### src/rtl/mem_arb_pkg.sv
// mem_arb_pkg: shared types and constants for the memory port arbiter
package mem_arb_pkg;
    typedef enum logic [1:0] {IDLE, BUSY_IF, BUSY_DM} arb_state_t;
    typedef enum logic {PORT_IF, PORT_DM} port_t;
    localparam logic [127:0] FETCH_BE = '1;
endpackage

### src/rtl/mem_arb_watchdog.sv
// mem_arb_watchdog: counts cycles spent waiting on memory and flags the last allowed one
module mem_arb_watchdog #(
    parameter int TIMEOUT = 64
) (
    input  logic clk,
    input  logic rst,
    input  logic i_clear,
    input  logic i_enable,
    output logic o_expired
);
    localparam int CW = $clog2(TIMEOUT);
    logic [CW-1:0] r_cnt;
    // count busy cycles from zero after each grant
    always_ff @(posedge clk) begin
        if (rst || i_clear) r_cnt <= '0;
        else if (i_enable) r_cnt <= r_cnt + 1'b1;
    end
    assign o_expired = i_enable && (r_cnt == CW'(TIMEOUT - 1));
endmodule

### src/rtl/mem_port_arbiter.sv
// mem_port_arbiter: shares one single-port memory between instruction fetch and data access
module mem_port_arbiter
    import mem_arb_pkg::*;
#(
    parameter int ADDR_WIDTH = 32,
    parameter int DATA_WIDTH = 32,
    parameter int TIMEOUT    = 64
) (
    input  logic                    clk,
    input  logic                    rst,
    input  logic                    i_if_req,
    input  logic [ADDR_WIDTH-1:0]   i_if_addr,
    input  logic                    i_if_kill,
    output logic                    o_if_ready,
    output logic [DATA_WIDTH-1:0]   o_if_rdata,
    input  logic                    i_dm_req,
    input  logic                    i_dm_we,
    input  logic [ADDR_WIDTH-1:0]   i_dm_addr,
    input  logic [DATA_WIDTH-1:0]   i_dm_wdata,
    input  logic [DATA_WIDTH/8-1:0] i_dm_be,
    output logic                    o_dm_ready,
    output logic [DATA_WIDTH-1:0]   o_dm_rdata,
    output logic                    o_mem_req,
    output logic                    o_mem_we,
    output logic [ADDR_WIDTH-1:0]   o_mem_addr,
    output logic [DATA_WIDTH-1:0]   o_mem_wdata,
    output logic [DATA_WIDTH/8-1:0] o_mem_be,
    input  logic                    i_mem_rvalid,
    input  logic [DATA_WIDTH-1:0]   i_mem_rdata,
    output logic                    o_stall_if,
    output logic                    o_stall_mem,
    output logic                    o_mem_err
);
    localparam int BW = DATA_WIDTH / 8;
    arb_state_t r_state, w_next;
    port_t      r_last;
    logic       r_drop, r_we, r_err, r_if_ready, r_dm_ready;
    logic [DATA_WIDTH-1:0] r_if_rdata, r_dm_rdata;
    logic w_idle, w_busy_if, w_busy_dm, w_expired, w_done, w_drop_now;
    logic w_if_pend, w_dm_pend, w_grant_if, w_grant_dm;
    assign w_idle     = r_state == IDLE;
    assign w_busy_if  = r_state == BUSY_IF;
    assign w_busy_dm  = r_state == BUSY_DM;
    assign w_done     = !w_idle && (i_mem_rvalid || w_expired);
    assign w_drop_now = r_drop || i_if_kill;
    // a side whose ready is pulsing has been served and must not be re-granted
    assign w_if_pend  = i_if_req && !r_if_ready && !i_if_kill;
    assign w_dm_pend  = i_dm_req && !r_dm_ready;
    assign w_grant_dm = w_idle && w_dm_pend && (!w_if_pend || r_last == PORT_IF);
    assign w_grant_if = w_idle && w_if_pend && !w_grant_dm;
    mem_arb_watchdog #(.TIMEOUT(TIMEOUT)) u_wdog (
        .clk      (clk),
        .rst      (rst),
        .i_clear  (w_idle),
        .i_enable (!w_idle),
        .o_expired(w_expired)
    );
    // next state: arbitrate in IDLE, return to IDLE on response or timeout
    always_comb begin
        w_next = r_state;
        if (w_idle) w_next = w_grant_dm ? BUSY_DM : (w_grant_if ? BUSY_IF : IDLE);
        else if (w_done) w_next = IDLE;
    end
    // state, round-robin history, kill tracking, response capture and error flag
    always_ff @(posedge clk) begin
        if (rst) begin
            r_state    <= IDLE;
            r_last     <= PORT_IF;
            r_drop     <= 1'b0;
            r_we       <= 1'b0;
            r_err      <= 1'b0;
            r_if_ready <= 1'b0;
            r_dm_ready <= 1'b0;
            r_if_rdata <= '0;
            r_dm_rdata <= '0;
        end else begin
            r_state    <= w_next;
            r_drop     <= w_busy_if && !w_done && w_drop_now;
            r_if_ready <= w_busy_if && w_done && !w_drop_now;
            r_dm_ready <= w_busy_dm && w_done;
            if (w_grant_dm) r_we <= i_dm_we;
            if (w_done) r_last <= w_busy_if ? PORT_IF : PORT_DM;
            if (w_done && !i_mem_rvalid) r_err <= 1'b1;
            if (w_busy_if && i_mem_rvalid && !w_drop_now) r_if_rdata <= i_mem_rdata;
            if (w_busy_dm && i_mem_rvalid && !r_we) r_dm_rdata <= i_mem_rdata;
        end
    end
    assign o_mem_req   = w_grant_if || w_grant_dm;
    assign o_mem_we    = w_grant_dm && i_dm_we;
    assign o_mem_addr  = w_grant_dm ? i_dm_addr : (w_grant_if ? i_if_addr : '0);
    assign o_mem_wdata = w_grant_dm ? i_dm_wdata : '0;
    assign o_mem_be    = w_grant_dm ? i_dm_be : (w_grant_if ? FETCH_BE[BW-1:0] : '0);
    assign o_if_ready  = r_if_ready;
    assign o_if_rdata  = r_if_rdata;
    assign o_dm_ready  = r_dm_ready;
    assign o_dm_rdata  = r_dm_rdata;
    assign o_stall_if  = i_if_req && !r_if_ready;
    assign o_stall_mem = i_dm_req && !r_dm_ready;
    assign o_mem_err   = r_err;
endmodule

### config.mk
export PLATFORM = ihp-sg13g2
export DESIGN_NAME = mem_port_arbiter
export DESIGN_NICKNAME = d
export VERILOG_FILES = /design/src/rtl/mem_arb_pkg.sv /design/src/rtl/mem_arb_watchdog.sv /design/src/rtl/mem_port_arbiter.sv
export SDC_FILE = /design/constraint.sdc
export NUM_CORES = 1
export LEC_CHECK = 0
export ABC_CLOCK_PERIOD_IN_PS = 1250
export BUFFER_PORTS_ARGS = -buffer_cell sg13g2_buf_4
export CAP_MARGIN = 30
export CORE_ASPECT_RATIO = 1.2
export CORE_MARGIN = 20
export CORE_UTILIZATION = 25
export DETAILED_ROUTE_END_ITERATION = 8
export GPL_TIMING_DRIVEN = 1
export PLACE_DENSITY_LB_ADDON = 0.05
export SLEW_MARGIN = 20
export SYNTH_ARGS = -nofsm -noshare
export SYNTH_HDL_FRONTEND = slang
export SYNTH_SLANG_ARGS = --single-unit
### constraint.sdc
create_clock -name clk -period 1.25 [get_ports clk]
set_input_delay 0.1875 -clock clk [delete_from_list [all_inputs] [get_ports clk]]
set_output_delay 0.1875 -clock clk [all_outputs]
set_load 0.005 [all_outputs]
After elaboration in Yosys (flattened, before gate mapping)
Cells that the tools add are included.
{"block": "totals", "inputBits": 139, "output_inout_bits": 139, "reg_bits": 78, "word_cells": 62}
{"block": "classes", "reduce_logical": 37, "add_sub_neg": 1, "n_eq_ne": 3, "n_mux": 10, "n_bitwise": 1}
{"cell": "$mux W32", "count": 3}
{"cell": "$logic_and A1 B1 Y1", "count": 20}
{"cell": "$logic_not A1 Y1", "count": 10}
{"cell": "$mux W4", "count": 2}
{"cell": "$add A6 B1 Y6 const B", "count": 1}
{"cell": "$eq A6 B6 Y1 const B", "count": 1}
{"cell": "$mux W2", "count": 3}
{"cell": "$logic_or A1 B1 Y1", "count": 5}
{"cell": "$eq A2 B1 Y1 const B", "count": 1}
{"cell": "$eq A2 B2 Y1 const B", "count": 1}
{"cell": "$logic_not A2 Y1", "count": 1}
{"cell": "$mux W1", "count": 2}
{"cell": "$reduce_bool A2 Y1", "count": 1}
{"cell": "$not A1 Y1", "count": 1}

Logic depth before layout (Yosys ltp)
Gate-level depths: netlist (run 1).
{"block": "depth", "ltp_word": 11, "ltp_mapped": 7, "ltp_nobuf": 4}

Hierarchy
A second synthesis (run 1) with hierarchy kept.
{"block": "unflattened", "cells_unflattened": 474, "hier_area_um2": 7778.3}
{"module": "mem_port_arbiter", "cells_per_inst": 443, "seq_area_each_um2": 3527.2, "area_per_inst_um2": 7237.6, "instances": 1}
{"module": "mem_arb_watchdog", "cells_per_inst": 31, "seq_area_each_um2": 293.9, "area_per_inst_um2": 540.7, "instances": 1}

Worst setup path before layout (run 1)
Ideal clock, no wire load.
{"block": "synth_path", "path_type": "register to output", "startpoint": "reg r_state[0]", "endpoint": "out o_mem_addr[10]", "setup_slack_ns": 0.213, "t_arrival_ns": 0.850, "t_required_ns": 1.062, "n_path_buf": 3, "stages_incl_launch_ff": 8, "cell_sequence": "dfrbpq_1 > buf_4 > nor2_2 > nand3b_1 > or2_1 > buf_2 > buf_4 > o21ai_1"}
{"block": "synth_via", "elab_chain_cells": 7, "word_cells_on_any_way": 8, "classes_between": "mux (2); reduce/logical (6)"}
{"element": "from (decl)", "line_no": "mem_port_arbiter.sv:35", "rtl": "arb_state_t r_state, w_next;"}
{"element": "from (signal assigned)", "line_no": "mem_port_arbiter.sv:77", "rtl": "r_state <= w_next;"}
{"element": "$logic_not A2 Y1 (*)", "line_no": "mem_port_arbiter.sv:41", "rtl": "assign w_idle = r_state == IDLE;"}
{"element": "$logic_and A1 B1 Y1 (2 in series)", "line_no": "mem_port_arbiter.sv:49", "rtl": "assign w_grant_dm = w_idle && w_dm_pend && (!w_if_pend || r_last == PORT_IF);"}
{"element": "$logic_not A1 Y1", "line_no": "mem_port_arbiter.sv:50", "rtl": "assign w_grant_if = w_idle && w_if_pend && !w_grant_dm;"}
{"element": "$logic_and A1 B1 Y1", "line_no": "mem_port_arbiter.sv:50"}
{"element": "$mux W32", "line_no": "mem_port_arbiter.sv:90", "rtl": "assign o_mem_addr = w_grant_dm ? i_dm_addr : (w_grant_if ? i_if_addr : '0);"}
{"element": "$mux W32 (*)", "line_no": "mem_port_arbiter.sv:90"}
{"element": "to (decl)", "line_no": "mem_port_arbiter.sv:25", "rtl": "output logic [ADDR_WIDTH-1:0] o_mem_addr,"}
Mark *: on every way between the ends. The rest lies on a longest branch, timed or not.

Final worst setup path (run 1)
{"block": "layout_path", "startpoint": "reg r_state[0]", "endpoint": "out o_mem_addr[9]"}
Same word-level chain as after synthesis.

==> metrics.md, run 1 <==
| Metric | Value |
|---|---|
| Number of distinct library cells after synthesis | `29` |
| Clk root buf | `buf_8` |
| WP data required | `1.06 ns` |
| Crit-path cells | `nor2_2 > nand3b_1 > or2_2 > buf_1 > o21ai_1 > buf_4` |
| Final Critical Period | `1.44 ns` |
| Power Density | `542 nW/um2` |
| Fin. Hold Viols | `0` |
| Leak pwr | `1.05 uW` |
| Most common cell after layout, fill and taps aside | `buf_4` |
| Vias in the first global route | `5009` |
| Well-Tap Cells | `0` |
| Clk sinks | `78` |
| DR pass1 iterations | `4` |
| Gpl congestion | `0.698` |
| Post-route clock period utilization | `115%` |
| Crit path largest cell delay | `0.22 ns` |
| Fin worst setup slack | `-0.185 ns` |
| Clk slew on worst S/H paths | `0.03 ns` |
| Synth warn | `1` |
| Switching part of the total | `17.3%` |
| Critical path startpoint category | `flop` |
| Initial Utilization | `25.9%` |
| Iter 0 DRT Violations | `149` |
| Peak supply drop | `17.5 mV` |
| Arrival time worst endpoint | `1.25 ns` |
| CTS buffer count | `17` |
| Sequential power share | `47.7%` |
| Critical path type | `flop to output port` |
| Core ar. | `28300 um2` |
| Failing checks | `fanout limit, setup timing` |
| Ports | `278` |
| Worst slew margin | `88.7%` |
| RSZ-0062 raised after global routing | `yes` |
| Clock skew | `0.0149 ns` |
| Fmax | `0.697 GHz` |
| Design area | `13500 um2` |
| Drc violations | `0` |
| CTS tree | `built` |
| # rows | `48` |
| Finish-stage setup viols | `69` |
| Initial antenna violation count | `0` |
| Routed via count | `4480` |
| CP Max Fanout | `7` |
| Seq cells post-synth | `78` |
| Worst-Margin Slew | `0.284 ns` |
| Pins Over Slew Limit | `0` |
| Outcome | `complete, but fails checks` |
| Final core utilization | `47.6%` |
| Sequential share of the synthesized area | `52.0%` |
| Logic gate share of total power | `14.6%` |
| Post-Route WL | `25400 um` |
| Clk Latency, worst-skew pair | `0.30 ns` |
| CTS H-tree depth | `4` |
| First-pass GRT wire length | `37600 um` |
| Syn Area/Cell | `14.7 um2` |
| Die Area | `44700 um2` |
| Share of cells above drive strength 1 | `38.1%` |
| Cells after Synth | `501` |
| Die height | `228 um` |
| CP endpoint kind | `output port` |
| Most frequent cells in the layout | `buf_4 (271), nand2_1 (134), tiehi (78)` |
| Post-DR vias/cell | `4.90` |
| Die Wd | `196 um` |
| Mapped cell area | `7340 um2` |
| Clock Power Share | `37.7%` |
| Grt total ovfl | `0` |
| All-Layer GR Usage | `7.65%` |
| Max-Cap Viols | `0` |
| Largest net degree at the start of global routing | `17` |
| Quantity of I/O buffers inserted on ports | `277` |
| Placed instance area | `12200 um2` |
| WL per Instance | `27.8 um` |
| Hpwl dp | `21600 um` |
| Antenna Nets Post-Route | `0` |
| CP max stage cell | `or2_2` |
| Hold buffer count at cts | `0` |
| Net Sw Power | `1260 uW` |
| Max-fanout violation count | `1` |
| Internal power | `6030 uW` |
| N_diodes | `0` |
| Worst Hold Class | `input pin to flop` |
| # nets final | `1054` |
| Clock Path Buffers | `2` |
| Synthesis-to-layout area growth | `83.3%` |
[per-layer routing]
layer	track usage, %	vias to the layer above	wire length [um]
Metal1	-	2431	-
Metal2	16.2	1992	11400
Metal3	14.5	55	13800
Metal4	0	2	218
Metal5	0	-	2
[final timing paths]
path | startpoint | to | slack, ns | cells after the start
hold reg to reg | o_if_rdata[9] | o_if_rdata[9] | 0.30 | 2
setup / recovery | r_state[0] | o_mem_addr[9] | -0.19 | 6
setup reg to reg | r_state[1] | o_if_rdata[12] | 0.08 | 8
hold / removal | rst | r_state[0] | 0.05 | 2
[final cells by class]
cell class              instances  area (um2)
fillers                      1686       14800
repair buffers                357        5090
flip-flops and latches         78        3830
multi-input cells             344        3010
clock buffers                  17         749
tie cells                      78         566
inverters                      39         212
clock inverters                 2        10.9
[synth_stat cells, drive strengths merged]
library cell | n | area share (%)
a21o | 4 | 0.69
dfrbpq | 78 | 52
nor4 | 4 | 0.89
nand3b | 1 | 0.17
o21ai | 34 | 4.2
or2 | 1 | 0.12
tiehi | 1 | 0.099
nor3 | 7 | 0.86
nand2 | 134 | 13
a21oi | 69 | 8.6
buf | 39 | 4.4
mux2 | 1 | 0.25
nor2b | 5 | 0.67
nor2 | 4 | 0.44
nand3 | 34 | 4.2
xnor2 | 2 | 0.40
and4 | 1 | 0.20
nand2b | 3 | 0.37
and2 | 35 | 4.3
xor2 | 3 | 0.59
inv | 39 | 2.9
nand4 | 1 | 0.15
or4 | 1 | 0.20
[flip-flops by register name (all words and copies together) (netlist names)]
register,flops
r_drop,1
u_wdog.r_cnt,6
r_state,2
r_last,1
o_dm_rdata,32
o_if_rdata,32
o_mem_err,1
o_if_ready,1
r_we,1
o_dm_ready,1
[worst max-delay path: cells and delay by family (launching register included)]
kind	cells	cell delay (ns)
flip-flops	1	0.18
buffers and inverters	2	0.25
AND/OR/NAND/NOR	3	0.43
AO/OA/AOI/OAI	1	0.11
[metrics by stage]
step / setup WS (ns) / hold slack [ns] / instances / total power, uW / TNS [ns]
after floorplan: 0.213 / 0.278 / 578 / 3790 / 0
after global placement: 0.00522 / 0.288 / 876 / 4450 / 0
after detailed placement: -0.0345 / 0.294 / 877 / 4460 / -0.342
after CTS: -0.209 / 0.0399 / 907 / 7270 / -11.51
after global routing: -0.256 / 0.00440 / 915 / 7550 / -14.20
final: -0.185 / 0.0533 / 915 / 7290 / -9.87
[kinds of logic after synthesis]
group / count (synthesis) / share of synthesized area (%)
other cells: 1 / 0.0988
xor+xnor: 5 / 0.988
compound gates: 107 / 13.5
simple gates: 231 / 25.8
mux: 1 / 0.247
buf+inv: 78 / 7.31
flops: 78 / 52.0
[repair_timing]
item                                    4_1_cts  5_1_grt
endpoints found under the setup margin       70       97
pin swaps                                     7       35
gates resized for setup                      21       33
setup buffers                                11        8
[power by group through the flow]
stage               sequential [uW]  clock, uW  combinational, uW
floorplan                      3500          0                291
global placement               3510          0                938
detailed placement             3510          0                949
CTS                            3480       2810                988
global route                   3480       2910               1150
finish                         3480       2750               1060
Power figures use the tool's default switching activity.
==> run 2, diff against run 1 <==
Settings changed: RECOVER_POWER set to 25.
==> metrics.md, run 2 (synthesis results as in run 1) <==
| Metric | Value |
|---|---|
| Outcome | `complete, but fails checks` |
| Failing checks | `fanout limit, setup timing` |
| Worst setup path endpoint | `o_mem_addr[9]` |
| Switching part of the total | `17.3% (about the same)` |
| Post-DR vias/cell | `4.90 (about the same)` |
| Non-Filler Instances | `915 (unchanged)` |
| Post-route clock period utilization | `115% (about the same)` |
| Routed via count | `4482 (+0.045%)` |
| CTS tree | `built` |
| CP Max Fanout | `7 (unchanged)` |
| Reg2reg end | `o_if_rdata[12]` |
| Power Total | `7280 uW (about the same)` |
| Die Area | `44700 um2 (unchanged)` |
| Ports | `278 (unchanged)` |
| Initial antenna violation count | `0 (unchanged)` |
| Crit-path cells | `nor2_2 > nand3b_1 > or2_2 > buf_1 > o21ai_1 > buf_4` |
| Power Density | `542 nW/um2 (about the same)` |
| Core ar. | `28300 um2 (unchanged)` |
| RSZ-0062 raised after global routing | `yes` |
| CP Depth | `6 (unchanged)` |
| Antenna Nets Post-Route | `0 (unchanged)` |
| # nets final | `1054 (unchanged)` |
| Drc violations | `0 (unchanged)` |
| Critical path type | `flop to output port` |
| Family with the most delay on the worst path | `simple AND/OR/NAND/NOR gates` |
| WP data required | `1.06 ns (about the same)` |
| R2r worst-path depth | `8 (unchanged)` |
| CTS H-tree depth | `4 (unchanged)` |
| Final Critical Period | `1.43 ns (-0.000288 ns)` |
| Quantity of I/O buffers inserted on ports | `277 (unchanged)` |
| Internal power | `6020 uW (about the same)` |
| WL per Instance | `27.8 um (about the same)` |
| CP endpoint kind | `output port` |
| Leak pwr | `1.04 uW (-0.51%)` |
| Logic gate share of total power | `14.5% (about the same)` |
| Sequential power share | `47.7% (about the same)` |
| Clk Latency, worst-skew pair | `0.30 ns (about the same)` |
| Die Wd | `196 um (unchanged)` |
| Die height | `228 um (unchanged)` |
| Worst Hold Class | `input pin to flop` |
| # rows | `48 (unchanged)` |
| Most common cell after layout, fill and taps aside | `buf_4` |
| All-Layer GR Usage | `7.65% (unchanged)` |
| Vias in the first global route | `5009 (unchanged)` |
| Clock Path Buffers | `2 (unchanged)` |
| Iter 0 DRT Violations | `146 (-2.0%)` |
| Worst-Margin Slew | `0.285 ns (+0.000519 ns)` |
| Post-Route WL | `25400 um (about the same)` |
| Clk slew on worst S/H paths | `0.03 ns (about the same)` |
| Routed wl Metal4 | `208 um (-4.6%)` |
| Share of cells above drive strength 1 | `34.8% (-3.4 points)` |
| Arrival time worst endpoint | `1.25 ns (about the same)` |
| Initial Utilization | `25.9% (unchanged)` |
| N_diodes | `0 (unchanged)` |
| Finish-stage setup viols | `69 (unchanged)` |
| Metal3 routed WL | `13800 um (about the same)` |
| DR pass1 iterations | `4 (unchanged)` |
| Worst slew margin | `88.6% (about the same)` |
| Critical path startpoint category | `flop` |
| Crit path largest cell delay | `0.22 ns (about the same)` |
| Setup tns final | `-9.88 ns (-0.0112 ns)` |
| Routed Metal2 length | `11500 um (+0.24%)` |
| First-pass GRT wire length | `37600 um (unchanged)` |
| Largest net degree at the start of global routing | `17 (unchanged)` |
| Worst r2r src | `r_state[1]` |
| CP bufs+invs | `2 (unchanged)` |
| Fin. Hold Viols | `0 (unchanged)` |
| Hold path depth | `2 (unchanged)` |
| Net Sw Power | `1260 uW (about the same)` |
| Peak supply drop | `17.4 mV (about the same)` |
| Worst hold slack | `0.0526 ns (-0.000725 ns)` |
| Hold buffer count at cts | `0 (unchanged)` |
| Clock Power Share | `37.7% (about the same)` |
| Most frequent cells in the layout | `buf_4 (240), nand2_1 (134), tiehi (78)` |
| Clk root buf | `buf_8` |
| Fmax | `0.697 GHz (about the same)` |
| Well-Tap Cells | `0 (unchanged)` |
| Max-Cap Viols | `0 (unchanged)` |
| CTS buffer count | `17 (unchanged)` |
| Fin worst setup slack | `-0.185 ns (+0.000288 ns)` |
| Grt total ovfl | `0 (unchanged)` |
| CP max stage cell | `or2_2` |
| Synthesis-to-layout area growth | `83.2% (about the same)` |
| Max-fanout violation count | `1 (unchanged)` |
| Inst Count DP | `877 (unchanged)` |
| Clock skew | `0.0152 ns (+0.000320 ns)` |
| Clk sinks | `78 (unchanged)` |
| Pins Over Slew Limit | `0 (unchanged)` |
| Gpl congestion | `0.698 (unchanged)` |
| Hpwl dp | `21600 um (unchanged)` |
| R2R Setup Slk | `0.08 ns (about the same)` |
| Crit path from | `r_state[0]` |
## run 2: changes by cell type in the layout (fill, tap and decap cells not counted)
cell           before  now
buf_4             271  240
dlygate4sd2_1       0   30
buf_1              42   43
## run 2: how the worst min path moves through the flow
stage                    start              to
2_1_floorplan        o_mem_err       o_mem_err
3_3_place_gp    o_if_rdata[10]  o_if_rdata[10]
3_5_place_dp    o_if_rdata[10]  o_if_rdata[10]
4_1_cts        i_mem_rdata[17]  o_if_rdata[17]
5_1_grt        i_mem_rdata[15]  o_if_rdata[15]
6_report                   rst      r_state[0]
## run 2: cell type report
type / instances / area (um2)
fillers: 1687 / 14900
repair buffers: 357 / 5080
flip-flops and latches: 78 / 3830
multi-input cells: 344 / 3010
clock buffers: 17 / 749
tie cells: 78 / 566
inverters: 39 / 212
clock inverters: 2 / 10.9
## run 2: metal layers
metal	GRT usage (%)	share of wire, %	vias up
Metal5	0	0	-
Metal4	0	0.82	0
Metal3	14.5	54	46
Metal2	16.2	45	2005
Metal1	-	-	2431
## run 2: per-stage QoR
stage          instance area [um2]  setup WS, ns  util (%)
2_1_floorplan                 7900         0.213         -
3_3_place_gp                 12200       0.00522      43.0
3_5_place_dp                 12200       -0.0345      43.1
4_1_cts                      13100        -0.209      46.4
5_1_grt                      13500        -0.256      47.5
6_report                     13500        -0.185      47.5
## run 2: worst reg2reg max path, stage delays in order (launching register included)
cell and delay (ns):
dfrbpq_1 0.18, buf_1 0.10, nand2b_2 0.14, nor4_2 0.23
buf_8 0.14, buf_1 0.08, buf_1 0.08, nand2_1 0.06
a21oi_1 0.06
## run 2: power groups by stage
stage | clock (uW) | combinational [uW] | sequential (uW)
3_5_place_dp | 0 | 949 | 3510
2_1_floorplan | 0 | 291 | 3500
5_1_grt | 2910 | 1150 | 3480
3_3_place_gp | 0 | 938 | 3510
4_1_cts | 2810 | 988 | 3480
6_report | 2750 | 1060 | 3480
## run 2: timing repair
action                                 4_1_cts  5_1_grt
setup endpoints to repair                   70       97
endpoints found under the hold margin        0        0
gates resized for setup                     21       33
setup buffers                               11        8
pin swaps                                    7       35
